[src/rtl/spi_sensor_pkg.sv]
// Shared types and constants for the SPI sensor responder.
package spi_sensor_pkg;

  typedef enum logic [1:0] {
    IDLE = 2'd0,
    CMD  = 2'd1,
    DATA = 2'd2,
    DONE = 2'd3
  } state_e;

  localparam int CMD_W   = 8;
  localparam int DATA_W  = 8;
  localparam int FRAME_W = 16;

  localparam logic [6:0] ADDR_SAMPLE_CNT = 7'h00;
  localparam logic [6:0] ADDR_ID         = 7'h7F;

endpackage

[src/rtl/spi_sensor_responder_if.sv]
// SPI bus plus sample strobe between the master in main and the sensor model.
interface spi_sensor_responder_if;
  logic sclk;
  logic cs_b;
  logic mosi;
  logic miso;
  logic sample_clk;

  modport master (output sclk, output cs_b, output mosi, output sample_clk, input miso);
  modport slave  (input sclk, input cs_b, input mosi, input sample_clk, output miso);
endinterface

[src/rtl/spi_input_sync.sv]
// Multi-stage synchroniser for one asynchronous input with rise/fall pulses.
module spi_input_sync #(
  parameter int   STAGES    = 2,
  parameter logic RESET_VAL = 1'b0
) (
  input  logic clk,
  input  logic reset,
  input  logic d,
  output logic level,
  output logic rise,
  output logic fall
);

  logic [STAGES-1:0] sync_q;
  logic [STAGES-1:0] sync_d;
  logic              prev_q;
  logic              prev_d;

  for (genvar gi = 0; gi < STAGES; gi++) begin : g_stage
    if (gi == 0) begin : g_first
      assign sync_d[gi] = d;
    end else begin : g_next
      assign sync_d[gi] = sync_q[gi-1];
    end
  end

  assign prev_d = sync_q[STAGES-1];

  always_ff @(posedge clk or negedge reset) begin
    if (!reset) begin
      sync_q <= {STAGES{RESET_VAL}};
      prev_q <= RESET_VAL;
    end else begin
      sync_q <= sync_d;
      prev_q <= prev_d;
    end
  end

  assign level = sync_q[STAGES-1];
  assign rise  = level & ~prev_q;
  assign fall  = ~level & prev_q;

endmodule

[src/rtl/spi_sensor_responder.sv]
// Mode-0 SPI slave modelling the off-chip sensor: 16-bit register read/write
// frames plus a readable sample-clock counter at address 0.
module spi_sensor_responder
  import spi_sensor_pkg::*;
#(
  parameter int         REG_COUNT   = 16,
  parameter logic [7:0] ID_VALUE    = 8'hA5,
  parameter int         SYNC_STAGES = 2
) (
  input  logic                     clk,
  input  logic                     reset,
  spi_sensor_responder_if.slave    spi,
  output logic                     frame_done,
  output logic                     frame_abort,
  output logic                     wr_en,
  output logic [6:0]               wr_addr,
  output logic [7:0]               wr_data
);

  localparam logic [1:0] S_IDLE = IDLE;
  localparam logic [1:0] S_CMD  = CMD;
  localparam logic [1:0] S_DATA = DATA;
  localparam logic [1:0] S_DONE = DONE;

  localparam logic [6:0] REG_LIMIT = 7'(REG_COUNT);
  // Input order: sclk, cs_b, mosi, sample_clk. cs_b idles high.
  localparam logic [3:0] RST_VALS  = 4'b0010;

  logic [3:0] raw_in;
  logic [3:0] lvl;
  logic [3:0] rise;
  logic [3:0] fall;

  assign raw_in = {spi.sample_clk, spi.mosi, spi.cs_b, spi.sclk};

  for (genvar gi = 0; gi < 4; gi++) begin : g_sync
    spi_input_sync #(
      .STAGES    (SYNC_STAGES),
      .RESET_VAL (RST_VALS[gi])
    ) u_sync (
      .clk   (clk),
      .reset (reset),
      .d     (raw_in[gi]),
      .level (lvl[gi]),
      .rise  (rise[gi]),
      .fall  (fall[gi])
    );
  end

  logic sclk_rise, sclk_fall, cs_rise, cs_fall, mosi_l, smp_rise;
  assign sclk_rise = rise[0];
  assign sclk_fall = fall[0];
  assign cs_rise   = rise[1];
  assign cs_fall   = fall[1];
  assign mosi_l    = lvl[2];
  assign smp_rise  = rise[3];

  logic unused_sync;
  assign unused_sync = ^{lvl[0], lvl[1], lvl[3], rise[2], fall[2], fall[3]};

  logic [1:0] state_q,       state_d;
  logic [4:0] bit_cnt_q,     bit_cnt_d;
  logic [7:0] shift_in_q,    shift_in_d;
  logic [7:0] shift_out_q,   shift_out_d;
  logic       rw_q,          rw_d;
  logic [6:0] addr_q,        addr_d;
  logic       miso_q,        miso_d;
  logic [7:0] sample_cnt_q,  sample_cnt_d;
  logic       frame_done_q,  frame_done_d;
  logic       frame_abort_q, frame_abort_d;
  logic       wr_en_q,       wr_en_d;
  logic [6:0] wr_addr_q,     wr_addr_d;
  logic [7:0] wr_data_q,     wr_data_d;
  logic [7:0] regs_q [REG_COUNT];
  logic [7:0] regs_d [REG_COUNT];

  logic [6:0] cmd_addr;
  logic [7:0] rd_val;
  logic       commit;

  assign cmd_addr = {shift_in_q[5:0], mosi_l};

  always_comb begin
    rd_val = 8'h00;
    if (cmd_addr == ADDR_SAMPLE_CNT) begin
      rd_val = sample_cnt_q;
    end else if (cmd_addr == ADDR_ID) begin
      rd_val = ID_VALUE;
    end else begin
      for (int i = 1; i < REG_COUNT; i++) begin
        if (cmd_addr == 7'(i)) rd_val = regs_q[i];
      end
    end
  end

  always_comb begin
    state_d       = state_q;
    bit_cnt_d     = bit_cnt_q;
    shift_in_d    = shift_in_q;
    shift_out_d   = shift_out_q;
    rw_d          = rw_q;
    addr_d        = addr_q;
    miso_d        = miso_q;
    sample_cnt_d  = smp_rise ? sample_cnt_q + 8'd1 : sample_cnt_q;
    frame_done_d  = 1'b0;
    frame_abort_d = 1'b0;
    wr_en_d       = 1'b0;
    wr_addr_d     = 7'h00;
    wr_data_d     = 8'h00;
    commit        = 1'b0;
    for (int i = 0; i < REG_COUNT; i++) regs_d[i] = regs_q[i];

    case (state_q)
      S_IDLE: begin
        miso_d = 1'b0;
        if (cs_fall) begin
          state_d    = S_CMD;
          bit_cnt_d  = 5'd0;
          shift_in_d = 8'h00;
        end
      end
      S_CMD: begin
        miso_d = 1'b0;
        if (cs_rise) begin
          frame_abort_d = 1'b1;
          state_d       = S_IDLE;
        end else if (sclk_rise) begin
          shift_in_d = {shift_in_q[6:0], mosi_l};
          bit_cnt_d  = bit_cnt_q + 5'd1;
          if (bit_cnt_q == 5'(CMD_W - 1)) begin
            // Read value (including the sample count) is frozen here.
            rw_d        = shift_in_q[6];
            addr_d      = cmd_addr;
            shift_out_d = rd_val;
            state_d     = S_DATA;
          end
        end
      end
      S_DATA: begin
        if (sclk_fall && rw_q) begin
          miso_d      = shift_out_q[7];
          shift_out_d = {shift_out_q[6:0], 1'b0};
        end
        if (sclk_rise) begin
          shift_in_d = {shift_in_q[6:0], mosi_l};
          bit_cnt_d  = bit_cnt_q + 5'd1;
        end
        // A final bit arriving with cs_b rising still completes the frame.
        if (sclk_rise && bit_cnt_q == 5'(FRAME_W - 1)) begin
          miso_d  = 1'b0;
          state_d = S_DONE;
          commit  = cs_rise;
        end else if (cs_rise) begin
          miso_d        = 1'b0;
          frame_abort_d = 1'b1;
          state_d       = S_IDLE;
        end
      end
      default: begin
        miso_d = 1'b0;
        commit = cs_rise;
      end
    endcase

    if (commit) begin
      state_d      = S_IDLE;
      frame_done_d = 1'b1;
      if (!rw_q && addr_q != ADDR_SAMPLE_CNT && addr_q < REG_LIMIT) begin
        wr_en_d   = 1'b1;
        wr_addr_d = addr_q;
        wr_data_d = shift_in_d;
        for (int i = 1; i < REG_COUNT; i++) begin
          if (addr_q == 7'(i)) regs_d[i] = shift_in_d;
        end
      end
    end
  end

  always_ff @(posedge clk or negedge reset) begin
    if (!reset) begin
      state_q       <= S_IDLE;
      bit_cnt_q     <= 5'd0;
      shift_in_q    <= 8'h00;
      shift_out_q   <= 8'h00;
      rw_q          <= 1'b0;
      addr_q        <= 7'h00;
      miso_q        <= 1'b0;
      sample_cnt_q  <= 8'h00;
      frame_done_q  <= 1'b0;
      frame_abort_q <= 1'b0;
      wr_en_q       <= 1'b0;
      wr_addr_q     <= 7'h00;
      wr_data_q     <= 8'h00;
      for (int i = 0; i < REG_COUNT; i++) regs_q[i] <= 8'h00;
    end else begin
      state_q       <= state_d;
      bit_cnt_q     <= bit_cnt_d;
      shift_in_q    <= shift_in_d;
      shift_out_q   <= shift_out_d;
      rw_q          <= rw_d;
      addr_q        <= addr_d;
      miso_q        <= miso_d;
      sample_cnt_q  <= sample_cnt_d;
      frame_done_q  <= frame_done_d;
      frame_abort_q <= frame_abort_d;
      wr_en_q       <= wr_en_d;
      wr_addr_q     <= wr_addr_d;
      wr_data_q     <= wr_data_d;
      for (int i = 0; i < REG_COUNT; i++) regs_q[i] <= regs_d[i];
    end
  end

  assign spi.miso    = miso_q;
  assign frame_done  = frame_done_q;
  assign frame_abort = frame_abort_q;
  assign wr_en       = wr_en_q;
  assign wr_addr     = wr_addr_q;
  assign wr_data     = wr_data_q;

endmodule

[src/flat_wrapper.sv]
// flat-port wrapper written by rule: the top's interface ports become plain ports
module spi_sensor_responder_flat import spi_sensor_pkg::*;
#(
  parameter int         REG_COUNT   = 16,
  parameter logic [7:0] ID_VALUE    = 8'hA5,
  parameter int         SYNC_STAGES = 2
)
  (clk, reset, frame_done, frame_abort, wr_en, wr_addr, wr_data, spi_sclk, spi_cs_b, spi_mosi, spi_sample_clk, spi_miso);
  spi_sensor_responder_if spi_i ();
  input  logic clk;
  input  logic reset;
  output logic frame_done;
  output logic frame_abort;
  output logic wr_en;
  output logic [6:0] wr_addr;
  output logic [7:0] wr_data;
  input wire logic [$bits(spi_i.sclk)-1:0] spi_sclk;
  input wire logic [$bits(spi_i.cs_b)-1:0] spi_cs_b;
  input wire logic [$bits(spi_i.mosi)-1:0] spi_mosi;
  input wire logic [$bits(spi_i.sample_clk)-1:0] spi_sample_clk;
  output wire logic [$bits(spi_i.miso)-1:0] spi_miso;
  assign spi_i.sclk = spi_sclk;
  assign spi_i.cs_b = spi_cs_b;
  assign spi_i.mosi = spi_mosi;
  assign spi_i.sample_clk = spi_sample_clk;
  assign spi_miso = spi_i.miso;
  spi_sensor_responder #(.REG_COUNT(REG_COUNT), .ID_VALUE(ID_VALUE), .SYNC_STAGES(SYNC_STAGES)) u_core (.clk(clk), .reset(reset), .spi(spi_i), .frame_done(frame_done), .frame_abort(frame_abort), .wr_en(wr_en), .wr_addr(wr_addr), .wr_data(wr_data));
endmodule
[config.mk]
export PLATFORM = ihp-sg13g2
export DESIGN_NAME = spi_sensor_responder_flat
export DESIGN_NICKNAME = d
export VERILOG_FILES = /design/src/rtl/spi_sensor_pkg.sv /design/src/rtl/spi_sensor_responder_if.sv /design/src/rtl/spi_input_sync.sv /design/src/rtl/spi_sensor_responder.sv /design/src/flat_wrapper.sv
export SDC_FILE = /design/constraint.sdc
export NUM_CORES = 1
export LEC_CHECK = 0
export CAP_MARGIN = 15
export CORE_MARGIN = 25
export CORE_UTILIZATION = 61
export CTS_BUF_LIST = sg13g2_buf_8
export DETAILED_ROUTE_END_ITERATION = 6
export DONT_BUFFER_PORTS = 1
export HOLD_SLACK_MARGIN = 0.1
export MAX_ROUTING_LAYER = Metal4
export PLACE_DENSITY = 0.81
export SYNTH_ARGS = -nofsm -noshare
export SYNTH_HDL_FRONTEND = slang
export SYNTH_SLANG_ARGS = --single-unit
[constraint.sdc]
create_clock -name clk -period 2.7 [get_ports clk]
set_input_delay 0.27 -clock clk [delete_from_list [all_inputs] [get_ports clk]]
set_output_delay 0.27 -clock clk [all_outputs]
set_load 0.1 [all_outputs]
Yosys cells after proc, flatten, opt, wreduce, memory -nomap -nowiden
Index checks and enable logic that the tools add are counted.

Register bits: 189. Latch bits: 0. Memory bits (writable): 0. Bits in read-only memories: 0. Input bits: 6. Output and inout bits: 19. Word-level logic and storage cells: 179. Memories: 0.

Add/subtract/negate cells: 2. Multipliers: 0. Divide/modulo/power cells: 0. Order comparisons: 1. Equal/unequal tests: 45. Shift operators: 0. Muxes and demuxes: 54. Bitwise operators: 11. Reductions and logical operators: 31.

Operators by type and width (number): 2-to-1 mux 8 bit (26); equality test 7 x 4 -> 1 bit (second input constant) (16); equality test 7 x 3 -> 1 bit (second input constant) (8); AND reduction 3 bit (16); equality test 7 x 2 -> 1 bit (second input constant) (4); case mux 8 bit (3 select lines) (1); != test 4 x 1 -> 1 bit (second input constant) (4); case mux 8 bit (2 select lines) (1); 2-to-1 mux 5 bit (3); case mux 5 bit (3 select lines) (1); equality test 7 x 1 -> 1 bit (second input constant) (2); 2-to-1 mux 2 bit (7); 2-to-1 mux 7 bit (2); 2-to-1 mux 1 bit (10); AND reduction 5 bit (2); adder 8 x 1 -> 8 bit (second input constant) (1); != test 2 x 1 -> 1 bit (second input constant) (4); equality test 7 bit (second input constant) (1); logical NOT 7 bit (1); < comparator 7 x 5 -> 1 bit (second input constant) (1); nonzero test 7 bit (1); NOT 1 bit (6); case mux 2 bit (3 select lines) (1); adder 5 x 1 -> 5 bit (second input constant) (1); 16 further kinds (24).

Logic depth before layout (Yosys ltp)
Gate-level depths: netlist of run 1.

Depth after elaboration: 22. Mapped depth: 9. Depth with buffers taken out: 5.

Modules after synthesis
Synthesis of run 1 repeated with hierarchy kept, for this count alone.

Cells, all modules: 881. Area, all modules: 16270.7 um2.

Modules (own cells, without submodules): spi_sensor_responder (times used 1, cells an instance 859, area each 15592.1 um2, sequential area each 8573.0 um2); spi_input_sync (u_core.g_sync[0].u_sync ...) (times used 3, cells an instance 5, area each 165.1 um2, sequential area each 147.0 um2); spi_input_sync (u_core.g_sync[1].u_sync) (times used 1, cells an instance 7, area each 183.3 um2, sequential area each 147.0 um2).

Least setup slack after synthesis of run 1
No wires, ideal clock.

Path type: reg-to-reg. From: register u_core.bit_cnt_q[0]. To: register u_core.regs_q[112] in the netlist's numbering. Library setup time: 0.122 ns. Data arrival time: 1.257 ns. Data required time: 2.578 ns. Setup slack: 1.321 ns. Cell stages (with the launch flop): 9. Path buffers: 3. Clock period less this slack: 1.379 ns. Path through: dfrbpq_1 and3_1 nand4_1 a21o_1 buf_4 buf_16 nor4_2 buf_8 mux2_1.

Cells in the longest elaborated chain, start to end: 5.

Ends and longest elaborated chain: start, declared (line spi_sensor_responder.sv:62) `logic [4:0] bit_cnt_q, bit_cnt_d;`; start signal, assigned (line spi_sensor_responder.sv:197) `bit_cnt_q <= bit_cnt_d;`; equality test 5 x 4 -> 1 bit (line spi_sensor_responder.sv:149) `if (sclk_rise && bit_cnt_q == 5'(FRAME_W - 1)) begin`; logical AND 1 bit (line spi_sensor_responder.sv:149); 2-to-1 mux 1 bit (line spi_sensor_responder.sv:149); case mux 1 bit (2 select lines) (line spi_sensor_responder.sv:113) `case (state_q)`; AND reduction 3 bit (no line); end, declared (line spi_sensor_responder.sv:74) `logic [7:0] regs_q [REG_COUNT];`.

Every way passes these cells. A chain may end at the register's enable or synchronous reset.

Final worst setup path of run 1
From: register u_core.bit_cnt_q[0]. To: register u_core.regs_q[83] in the netlist's numbering.

Same word-level chain as after synthesis.

==> metrics, run 1 <==
status=finished, violations left; violated checks=fanout limit; Netlist Area Pre-Place=between 15,000 and 20,000 sq um; reg-to-reg endpoint=u_core.regs_q[83]; wire per inst=between 30 and 40 um; worst hold slack=86.3 ps; Final setup violation count=0; P&R area growth vs syn=4.47%; setup_tns=0 ps; Worst-Skew Late Latency=310 ps; GP Congestion=0.680; Die Area=approximately 45,000 sq um; Max Clock Skew=6.91 ps; Crit Path Max Fanout=8; max-fanout violation count=1; count of different cell masters after synthesis=37; Final Non-Filler Cells=768; WP data arrival=around 2200 ps; sw power=1.01 mW; CP max stage delay=around 550 ps; drc violations=0; CTS max path bufs=3; Rows=42; Critical-path top delay cell=nor4_2; Sw Share=between 10% and 20%; crit path kind=flip-flop to flip-flop; design area=16,900 sq um; cell leakage power=about 670 nW; DRT iter0 DRCs=521; synth warn=1; Int Power=5.26 mW; Metal4 GRT Util=0.349%; Area after DPL=15,700 sq um; family with the most delay on the worst path=simple AND/OR/NAND/NOR gates; Buffers on Ports=0; worst-path cell chain=and3_1, nand4_1, a21o_1, buf_1, nor4_2, mux2_1; first drt pass iteration count=4; clock power share=33.9%; vias=5,841; min cycle time layout=2010 ps; grt Metal3 use=between 10% and 20%; CTS tree=built; number of global-route vias before repair=6,107; FF-to-FF path depth=6; clock root cell=buf_8; IO Pins=25; tap cells=0; commonest non-fill, non-tap cell in the layout=dfrbpq_1; most used routing layer=Metal2; Routed Wire Length=29,500 um; area share of the largest cell type after synthesis=56.3%; nets@finish=770; RSZ-0062 raised after global routing=no; MaxCap Viol Count=0; #FFs+latches synth=186; first-pass GRT wire length=45,200 um; Yosys top cell by area=dfrbpq_1; Max transition margin=between 70% and 80%; worst-margin pin slew=685 ps; leading cell types in the layout, fill and taps excluded=186 x dfrbpq_1, 162 x mux2_1, 60 x buf_1; dpl cells=slightly above 700; Final Max Tran Viols=0; synthesized area per cell=22.4 sq um; grt total ovfl=0; f_max=0.496 GHz; starting density of the core=62.8%; antenna viol nets, final=0; reg2reg start=u_core.bit_cnt_q[0]; core box area=25,800 sq um; Metal2 usage=21.2%; Mapped Cells=723; Final Hold Vio Count=0; Seq pwr share=between 60% and 70%; Power Dens Cells=371 nW/um^2; CTS sink count=186; pin count of the biggest net entering global routing=187; Combinational Power Share=4.5%; Layout fillers=1,116; initial antenna violation count=0; Crit. End Element=flip-flop; total CTS buffers=49; die width=213 um; via/cell ratio=7.61; Seq/Total Area, Yosys=roughly 56%; cells taking the most area after synthesis=dfrbpq_1 56%, mux2_1 18%, buf_8 2.5%; gr usage total=12.0%; power consumption=between 6 and 7 mW; Ant. Diodes=0; H-tree Lvls=5; post-CTS setup buffer count=0; worst vdd ir=roughly 0.004 V; clock transition at the registers of the reported paths=approximately 30 ps; hold crit path type=input port to async pin; placed wire-length estimate=20,500 um; flop2flop setup slack=690 ps; die extent in y=roughly 210 um; Buf/Inv on CP=1; share of cells above drive strength 1=8.07%; crit start category=flip-flop; Final Cycle Share=between 70% and 80%; CP required=approximately 2900 ps
==> registers in the layout (all words and copies together), names as in the netlist, 3 cells and up <==
register                     cells
u_core.addr_q                    7
u_core.bit_cnt_q                 5
u_core.g_sync.u_sync.prev_q      3
u_core.g_sync.u_sync.sync_q      8
u_core.regs_q                  120
u_core.sample_cnt_q              8
u_core.shift_in_q                8
u_core.shift_out_q               8
u_core.wr_addr                   4
u_core.wr_data                   8
==> power by group through the flow <==
| stage | clock network (mW) | registers [mW] | logic (mW) |
|---|---|---|---|
| after global routing | 2.24 | 3.87 | 0.304 |
| after detailed placement | 0 | 3.89 | 0.273 |
| after global placement | 0 | 3.89 | 0.268 |
| final | 2.13 | 3.86 | 0.284 |
| after CTS | 2.12 | 3.86 | 0.279 |
| after floorplan | 0 | 3.87 | 0.221 |
==> kinds of logic (layout without fill, tap and decap cells) <==
group | count (synthesis) | count (layout) | share of synthesized area [%]
simple gates | 199 | 199 | 12.0
flops | 186 | 186 | 56.3
mux | 167 | 167 | 19.3
buf+inv | 86 | 129 | 6.39
compound gates | 73 | 73 | 4.88
xor+xnor | 11 | 11 | 0.987
other cells | 1 | 3 | 0.0449
==> cell type report <==
cell class | count | area (sq um) | share of cell area, %
Clock buffer | 49 | 1160 | 6.84
Clock inverter | 6 | 32.7 | 0.193
Inverter | 10 | 54.4 | 0.322
Multi-Input combinational cell | 450 | 6030 | 35.7
Sequential cell | 186 | 9110 | 53.9
Tie cell | 3 | 21.8 | 0.129
Timing Repair Buffer | 64 | 501 | 2.96
==> metrics by stage <==
step / setup slack [ps] / utilization, %
after global routing: 580 / 65.6
after floorplan: 1320 / -
after global placement: 781 / 60.8
final: 686 / 65.6
after CTS: 705 / 65.6
after detailed placement: 734 / 60.8
==> cell usage after synthesis <==
library cell and number:
xor2_1 3, a21oi_1 15, a21o_1 3, nor4_2 9, and4_1 5, buf_2 18
buf_1 29, and3_1 6, a22oi_1 20, buf_8 17, inv_1 10, mux2_1 162
o21ai_1 20, nor2_1 28, nand4_1 8, nor3_2 1, and2_1 34, mux4_1 5
nand2b_2 1, xnor2_1 8, dfrbpq_1 186, a221oi_1 15, nor3_1 11, nor2b_1 10
nor4_1 16, nand2_1 29, nand3b_1 2, buf_4 11, or4_1 2, buf_16 1
or3_1 1, nand3_1 18, nor2_2 1, nand2b_1 13, tielo 1, nor2b_2 1
or2_1 3
==> per-layer routing <==
layer   part of all wire [%]  wire (um)
Metal4                   4.8       1430
Metal2                    50      14800
Metal5                     0          0
Metal3                    45      13300
==> worst max-delay path by stage <==
stage                                    from                  to  depth (start not counted)
after floorplan           u_core.bit_cnt_q[0]  u_core.regs_q[112]                          8
after global placement    u_core.bit_cnt_q[0]  u_core.regs_q[106]                          6
after detailed placement  u_core.bit_cnt_q[0]   u_core.regs_q[82]                          6
after CTS                 u_core.bit_cnt_q[0]  u_core.regs_q[117]                          6
after global routing      u_core.bit_cnt_q[0]   u_core.regs_q[83]                          6
final                     u_core.bit_cnt_q[0]   u_core.regs_q[83]                          6
==> repair_timing <==
| item | in CTS | in global routing |
|---|---|---|
| resized for setup | 0 | 0 |
| hold buffers | 4 | 0 |
| hold endpoints to repair | 4 | 0 |
Power figures use the tool's default switching activity.
==> inputs of run 2 (changes only) <==
--- a/config.mk
+++ b/config.mk
@@ -5,15 +5,16 @@
 export SDC_FILE = /design/constraint.sdc
 export NUM_CORES = 1
 export LEC_CHECK = 0
+export ABC_AREA = 1
 export CAP_MARGIN = 15
 export CORE_MARGIN = 25
-export CORE_UTILIZATION = 61
+export CORE_UTILIZATION = 57
 export CTS_BUF_LIST = sg13g2_buf_8
 export DETAILED_ROUTE_END_ITERATION = 6
 export DONT_BUFFER_PORTS = 1
 export HOLD_SLACK_MARGIN = 0.1
 export MAX_ROUTING_LAYER = Metal4
-export PLACE_DENSITY = 0.81
+export PLACE_DENSITY = 0.79
 export SYNTH_ARGS = -nofsm -noshare
 export SYNTH_HDL_FRONTEND = slang
 export SYNTH_SLANG_ARGS = --single-unit
==> constraint.sdc (replaced) <==
create_clock -name clk -period 1.69 [get_ports clk]
set_input_delay 0.169 -clock clk [delete_from_list [all_inputs] [get_ports clk]]
set_output_delay 0.169 -clock clk [all_outputs]
set_load 0.1 [all_outputs]
==> run 2 against run 1 <==
Against the previous run: the flow still finishes with violations (fanout limit); synthesized area up 5.6%; non-clock buffer count up 63; via count up 33%; clock-buffer cell count unchanged; clock skew up 0.82 ps; critical endpoint is now u_core.regs_q[32]; largest cell class unchanged; highest routed layer unchanged.
==> metrics, run 2 <==
status=finished, violations left; violated checks=fanout limit; vias=a little under 8,000; Seq/Total Area, Yosys=53.3%; Final Max Tran Viols=0; Final Cycle Share=93.1%; total CTS buffers=49; WP data arrival=1760 ps; die extent in y=223 um; Util after Layout=62.6%; Max Clock Skew=7.73 ps; FF-to-FF path depth=11; via/cell ratio=between 6 and 7; Final Hold Vio Count=0; worst hold slack=roughly 10 ps; tap cells=0; Final setup violation count=0; Largest Register=u_core.regs_q; Die Area=49,800 sq um; synthesized area per cell=~15 sq um; starting density of the core=58.3%; post-route setup slack=~120 ps; Mapped Cells=1,139; die width=223 um; f_max=~0.64 GHz; min cycle time layout=1570 ps; max-fanout violation count=1; pre-CTS setup slack=63.0 ps; MaxCap Viol Count=0; first drt pass iteration count=5; P&R area growth vs syn=7.38%; Worst-Skew Late Latency=310 ps; Rows=45; most common cell in the synthesized netlist=nand2_1; core box area=29,300 sq um; Buffers on Ports=0; antenna viol nets, final=0; gr usage total=12.4%; area share of the largest cell type after synthesis=roughly 53%; leading cell types in the layout, fill and taps excluded=307 x nand2_1, 196 x nand3_1, 186 x dfrbpq_1; Routed Wire Length=32,800 um; DRT iter0 DRCs=506; cells taking the most area after synthesis=dfrbpq_1 53%, nand2_1 13%, nand3_1 10%; Synth Flop Type=dfrbpq_1; Netlist Area Pre-Place=17,100 sq um; hold crit path type=input port to async pin; number of global-route vias before repair=7,636; initial antenna violation count=0; crit start category=flip-flop; number of flip-flops in the largest register=120; Ant. Diodes=0; clock transition at the registers of the reported paths=30 ps; GP Congestion=0.571; Yosys top cell by area=dfrbpq_1; H-tree Lvls=5; drc violations=0; Crit Path Max Fanout=8; first-pass GRT wire length=51,100 um; grt total ovfl=0; Crit. End Element=flip-flop; worst vdd ir=0.00994 V; clock root cell=buf_8; reg2reg start=u_core.g_sync[0].u_sync.sync_q[1]; #FFs+latches synth=186; CP required=1880 ps; IO Pins=25; share of cells above drive strength 1=9.23%; placed wire-length estimate=23,000 um; pin count of the biggest net entering global routing=187; cell types with the highest counts after synthesis=307 x nand2_1, 196 x nand3_1, 186 x dfrbpq_1; nets@finish=1,237; CTS tree=built; count of different cell masters after synthesis=28; design area=around 18,000 sq um; worst-margin pin slew=445 ps; Max transition margin=between 80% and 90%; flop2flop setup slack=approximately 120 ps; commonest non-fill, non-tap cell in the layout=nand2_1; wire per inst=~27 um; Power Dens Cells=~640 nW/um^2; CTS max path bufs=3; reg-to-reg endpoint=u_core.regs_q[32]; CTS sink count=186; cell leakage power=780 nW; crit path kind=flip-flop to flip-flop; Area after DPL=~17,000 sq um; synth warn=1
[run 2: changes by cell type after synthesis, moves of 58 or more]
cell     before  now
nor2b_1      10   68
nand3_1      18  196
inv_1        10   69
mux2_1      162    0
nor2_1       28  111
nand2_1      29  307
[run 2: logic make-up (layout without fill, tap and decap cells)]
family	Yosys count	in the layout	synth area share, %
AND/OR/NAND/NOR	710	710	33.7
flip-flops	186	186	53.3
buffers and inverters	159	253	8.20
XOR/XNOR	7	7	0.595
other	1	3	0.0425
AO/OA/AOI/OAI	76	76	4.14
[run 2: worst max-delay path, stage by stage (launching register included)]
cell      delay [ps]
dfrbpq_1         200
nand2_2          110
nor2_2           100
nand2_2           90
nand2_2           50
nand4_1          150
buf_4            160
nor2_2           160
nand3_1          170
buf_2            170
nand2_1           60
nand2_1           50
[run 2: how the worst max path moves through the flow]
stage / start / endpoint / cells past startpoint
6_report: u_core.g_sync[0].u_sync.sync_q[1] / u_core.regs_q[32] / 11
5_1_grt: u_core.state_q[0] / u_core.regs_q[59] / 12
4_1_cts: u_core.state_q[1] / u_core.regs_q[89] / 10
3_5_place_dp: u_core.state_q[1] / u_core.regs_q[89] / 10
3_3_place_gp: u_core.state_q[0] / u_core.regs_q[92] / 11
2_1_floorplan: u_core.addr_q[1] / u_core.regs_q[31] / 10
[run 2: metal layers]
metal | vias to the layer above | routed length [um] | track usage [%]
Metal3 | 256 | 15200 | 14.6
Metal1 | 3944 | - | -
Metal5 | - | 0 | -
Metal4 | 0 | 1700 | 0.134
Metal2 | 3574 | 15800 | 21.8
[run 2: cell type report]
type / instances / area [sq um]
fillers: 1509 / 11000
flip-flops and latches: 186 / 9110
multi-input cells: 793 / 6560
clock buffers: 49 / 1160
repair buffers: 127 / 1070
inverters: 71 / 392
clock inverters: 6 / 32.7
tie cells: 3 / 21.8
[run 2: where the power goes]
part / switching (mW) / internal (mW) / total [mW]
clock network: 1.27 / 2.13 / 3.40
logic: 1.35 / 0.522 / 1.87
registers: 0.156 / 6.26 / 6.42
[run 2: what timing repair did]
item                       CTS  global route
hold buffers                 4             0
setup endpoints to repair    0            96
gates resized for setup      0            21
hold endpoints to repair     4             0
setup buffers                0             3
[run 2: per-stage QoR]
stage / power (mW) / setup TNS (ps) / cells
floorplan: 7.75 / 0 / 1141
global placement: 8.25 / 0 / 1173
detailed placement: 8.29 / 0 / 1173
CTS: 11.7 / 0 / 1232
global route: 12.1 / -25.5 / 1235
finish: 11.7 / 0 / 1235
==> inputs of run 3 (changes only) <==
==> constraint.sdc (replaced) <==
create_clock -name clk -period 1.4 [get_ports clk]
set_input_delay 0.14 -clock clk [delete_from_list [all_inputs] [get_ports clk]]
set_output_delay 0.14 -clock clk [all_outputs]
set_load 0.1 [all_outputs]
==> run 3 against run 2 <==
Against the previous run: the flow finishes with violations (hold timing, fanout limit); utilization is 5.5 points higher; sequential share of layout area shrank 4.0 points; setup slack worse by 110 ps; combinational power up 67%; sequential cell count stayed put; register-to-register slack lost 110 ps; final cell count rose by 6.6%; first-iteration DRC count is 8.9% higher; via count grew 6.9%; non-clock buffer count increased by 81; clock power up 21%; critical path type unchanged; largest power group unchanged.
==> metrics, run 3 (same netlist as run 2, synthesis figures left out) <==
status=finished, violations left; violated checks=hold timing, fanout limit; gr usage total=13.2%; CP required=1590 ps; via/cell ratio=6.31; first-pass GRT wire length=roughly 55,000 um; crit path kind=flip-flop to flip-flop; Area after DPL=17,700 sq um; worst-margin pin slew=438 ps; Metal2 WL=17,400 um; CTS tree=built; worst hold slack=-29.4 ps; clock root cell=buf_8; Crit. End Element=flip-flop; Seq. cell area=roughly 9100 sq um; Power Dens Cells=about 750 nW/um^2; antenna viol nets, final=0; vias=8,307; MaxCap Viol Count=0; f_max=0.718 GHz; Critical-path top delay cell=dfrbpq_1; worst-path cell chain=nor2_1, and2_1, nor2_1, nand4_1, buf_4, buf_1, nor3_2, buf_8, buf_8, nand3_1, nand2_2; Max Clock Skew=9.21 ps; tap cells=0; Util after Layout=68.1%; Int Power=11.3 mW; nets@finish=1,318; core box area=approximately 30,000 sq um; wire per inst=27.0 um; number of global-route vias before repair=8,198; hold crit path type=input port to async pin; leading cell types in the layout, fill and taps excluded=284 x nand2_1, 196 x nand3_1, 181 x dfrbpq_1; Final setup violation count=0; IO Pins=25; Die Area=approximately 50,000 sq um; WL Metal4=2180 um; CP max stage delay=approximately 200 ps; initial antenna violation count=0; Max transition margin=between 80 and 90%; Crit Path Max Fanout=8; clock power share=27.5%; placed wire-length estimate=23,900 um; commonest non-fill, non-tap cell in the layout=nand2_1; Final Max Tran Viols=0; power consumption=roughly 15 mW; die extent in y=223 um; Largest Register=u_core.regs_q; number of flip-flops in the largest register=120; area of the multi-input gates=6750 sq um; grt total ovfl=0; Sw Share=24.1%; Seq pwr share=approximately half; Routed Wire Length=35,600 um; DRT iter0 DRCs=551; pin count of the biggest net entering global routing=187; share of cells above drive strength 1=17.8%; family with the most delay on the worst path=simple AND/OR/NAND/NOR gates; H-tree Lvls=5; Combinational Power Share=20.9%; total CTS buffers=49; Buf/Inv on CP=4; FF-to-FF path depth=11; min cycle time layout=1390 ps; starting density of the core=58.3%; Buffers on Ports=0; Ant. Diodes=0; cell leakage power=around 730 nW; CTS max path bufs=3; RSZ-0062 raised after global routing=yes; setup_tns=0 ps; die width=approximately 220 um; CTS sink count=186; reg-to-reg endpoint=u_core.regs_q[13]; sw power=3.60 mW; WP data arrival=roughly 1600 ps; Rows=45; max-fanout violation count=1; reg2reg start=u_core.addr_q[3]; design area=20,000 sq um; Final Hold Vio Count=52; drc violations=0; Final Cycle Share=between 90% and 100%; flop2flop setup slack=slightly below 8 ps; GP Congestion=approximately 0.59; Layout fillers=about 1,400; first drt pass iteration count=5; wire length on Metal3=16,000 um; worst vdd ir=around 0.012 V; DR top layer=Metal4; clock transition at the registers of the reported paths=roughly 30 ps; P&R area growth vs syn=16.8%; Worst-Skew Late Latency=between 300 and 400 ps; crit start category=flip-flop
run 3: cell type report:
cell class	instances	area share, %
clock buffers	49	5.79
flip-flops and latches	186	45.7
tie cells	3	0.109
repair buffers	208	12.4
inverters	71	1.98
multi-input cells	793	33.8
clock inverters	6	0.164
run 3: worst max-delay path by stage:
stage                                               from                 to  slack, ps  depth (start not counted)
final                                   u_core.addr_q[3]  u_core.regs_q[13]          8                         11
after global placement    u_core.g_sync[1].u_sync.prev_q  u_core.regs_q[89]        -30                          9
after detailed placement             u_core.bit_cnt_q[0]   u_core.regs_q[6]        -90                         12
after floorplan                         u_core.addr_q[1]  u_core.regs_q[31]        140                         10
after global routing                 u_core.bit_cnt_q[0]  u_core.regs_q[13]       -100                         12
after CTS                              u_core.state_q[0]  u_core.regs_q[16]         -2                         12
run 3: routing by layer:
metal,vias up,GRT usage [%]
Metal2,3840,23.2
Metal3,344,15.3
Metal1,4123,-
Metal4,0,0.331
Metal5,-,-
run 3: per-stage QoR:
step | std cells | setup WS (ps) | hold WS, ps
after global placement | 1214 | -32.0 | 173
after floorplan | 1141 | 140 | 172
final | 1316 | 7.81 | -29.4
after CTS | 1288 | -1.69 | 129
after detailed placement | 1214 | -93.2 | 173
after global routing | 1316 | -104 | 196
run 3: repair_timing:
action	4_1_cts	5_1_grt
setup buffers	15	28
endpoints found under the setup margin	112	140
pin swaps	9	48
hold endpoints to repair	4	0
resized for setup	15	122
hold buffers	4	0
run 3: power by group through the flow:
stage | clock (mW) | sequential, mW | combinational (mW)
finish | 4.10 | 7.72 | 3.12
global route | 4.32 | 7.75 | 3.37
CTS | 4.10 | 7.72 | 2.67
detailed placement | 0 | 7.78 | 2.57
global placement | 0 | 7.77 | 2.52
floorplan | 0 | 7.75 | 1.60
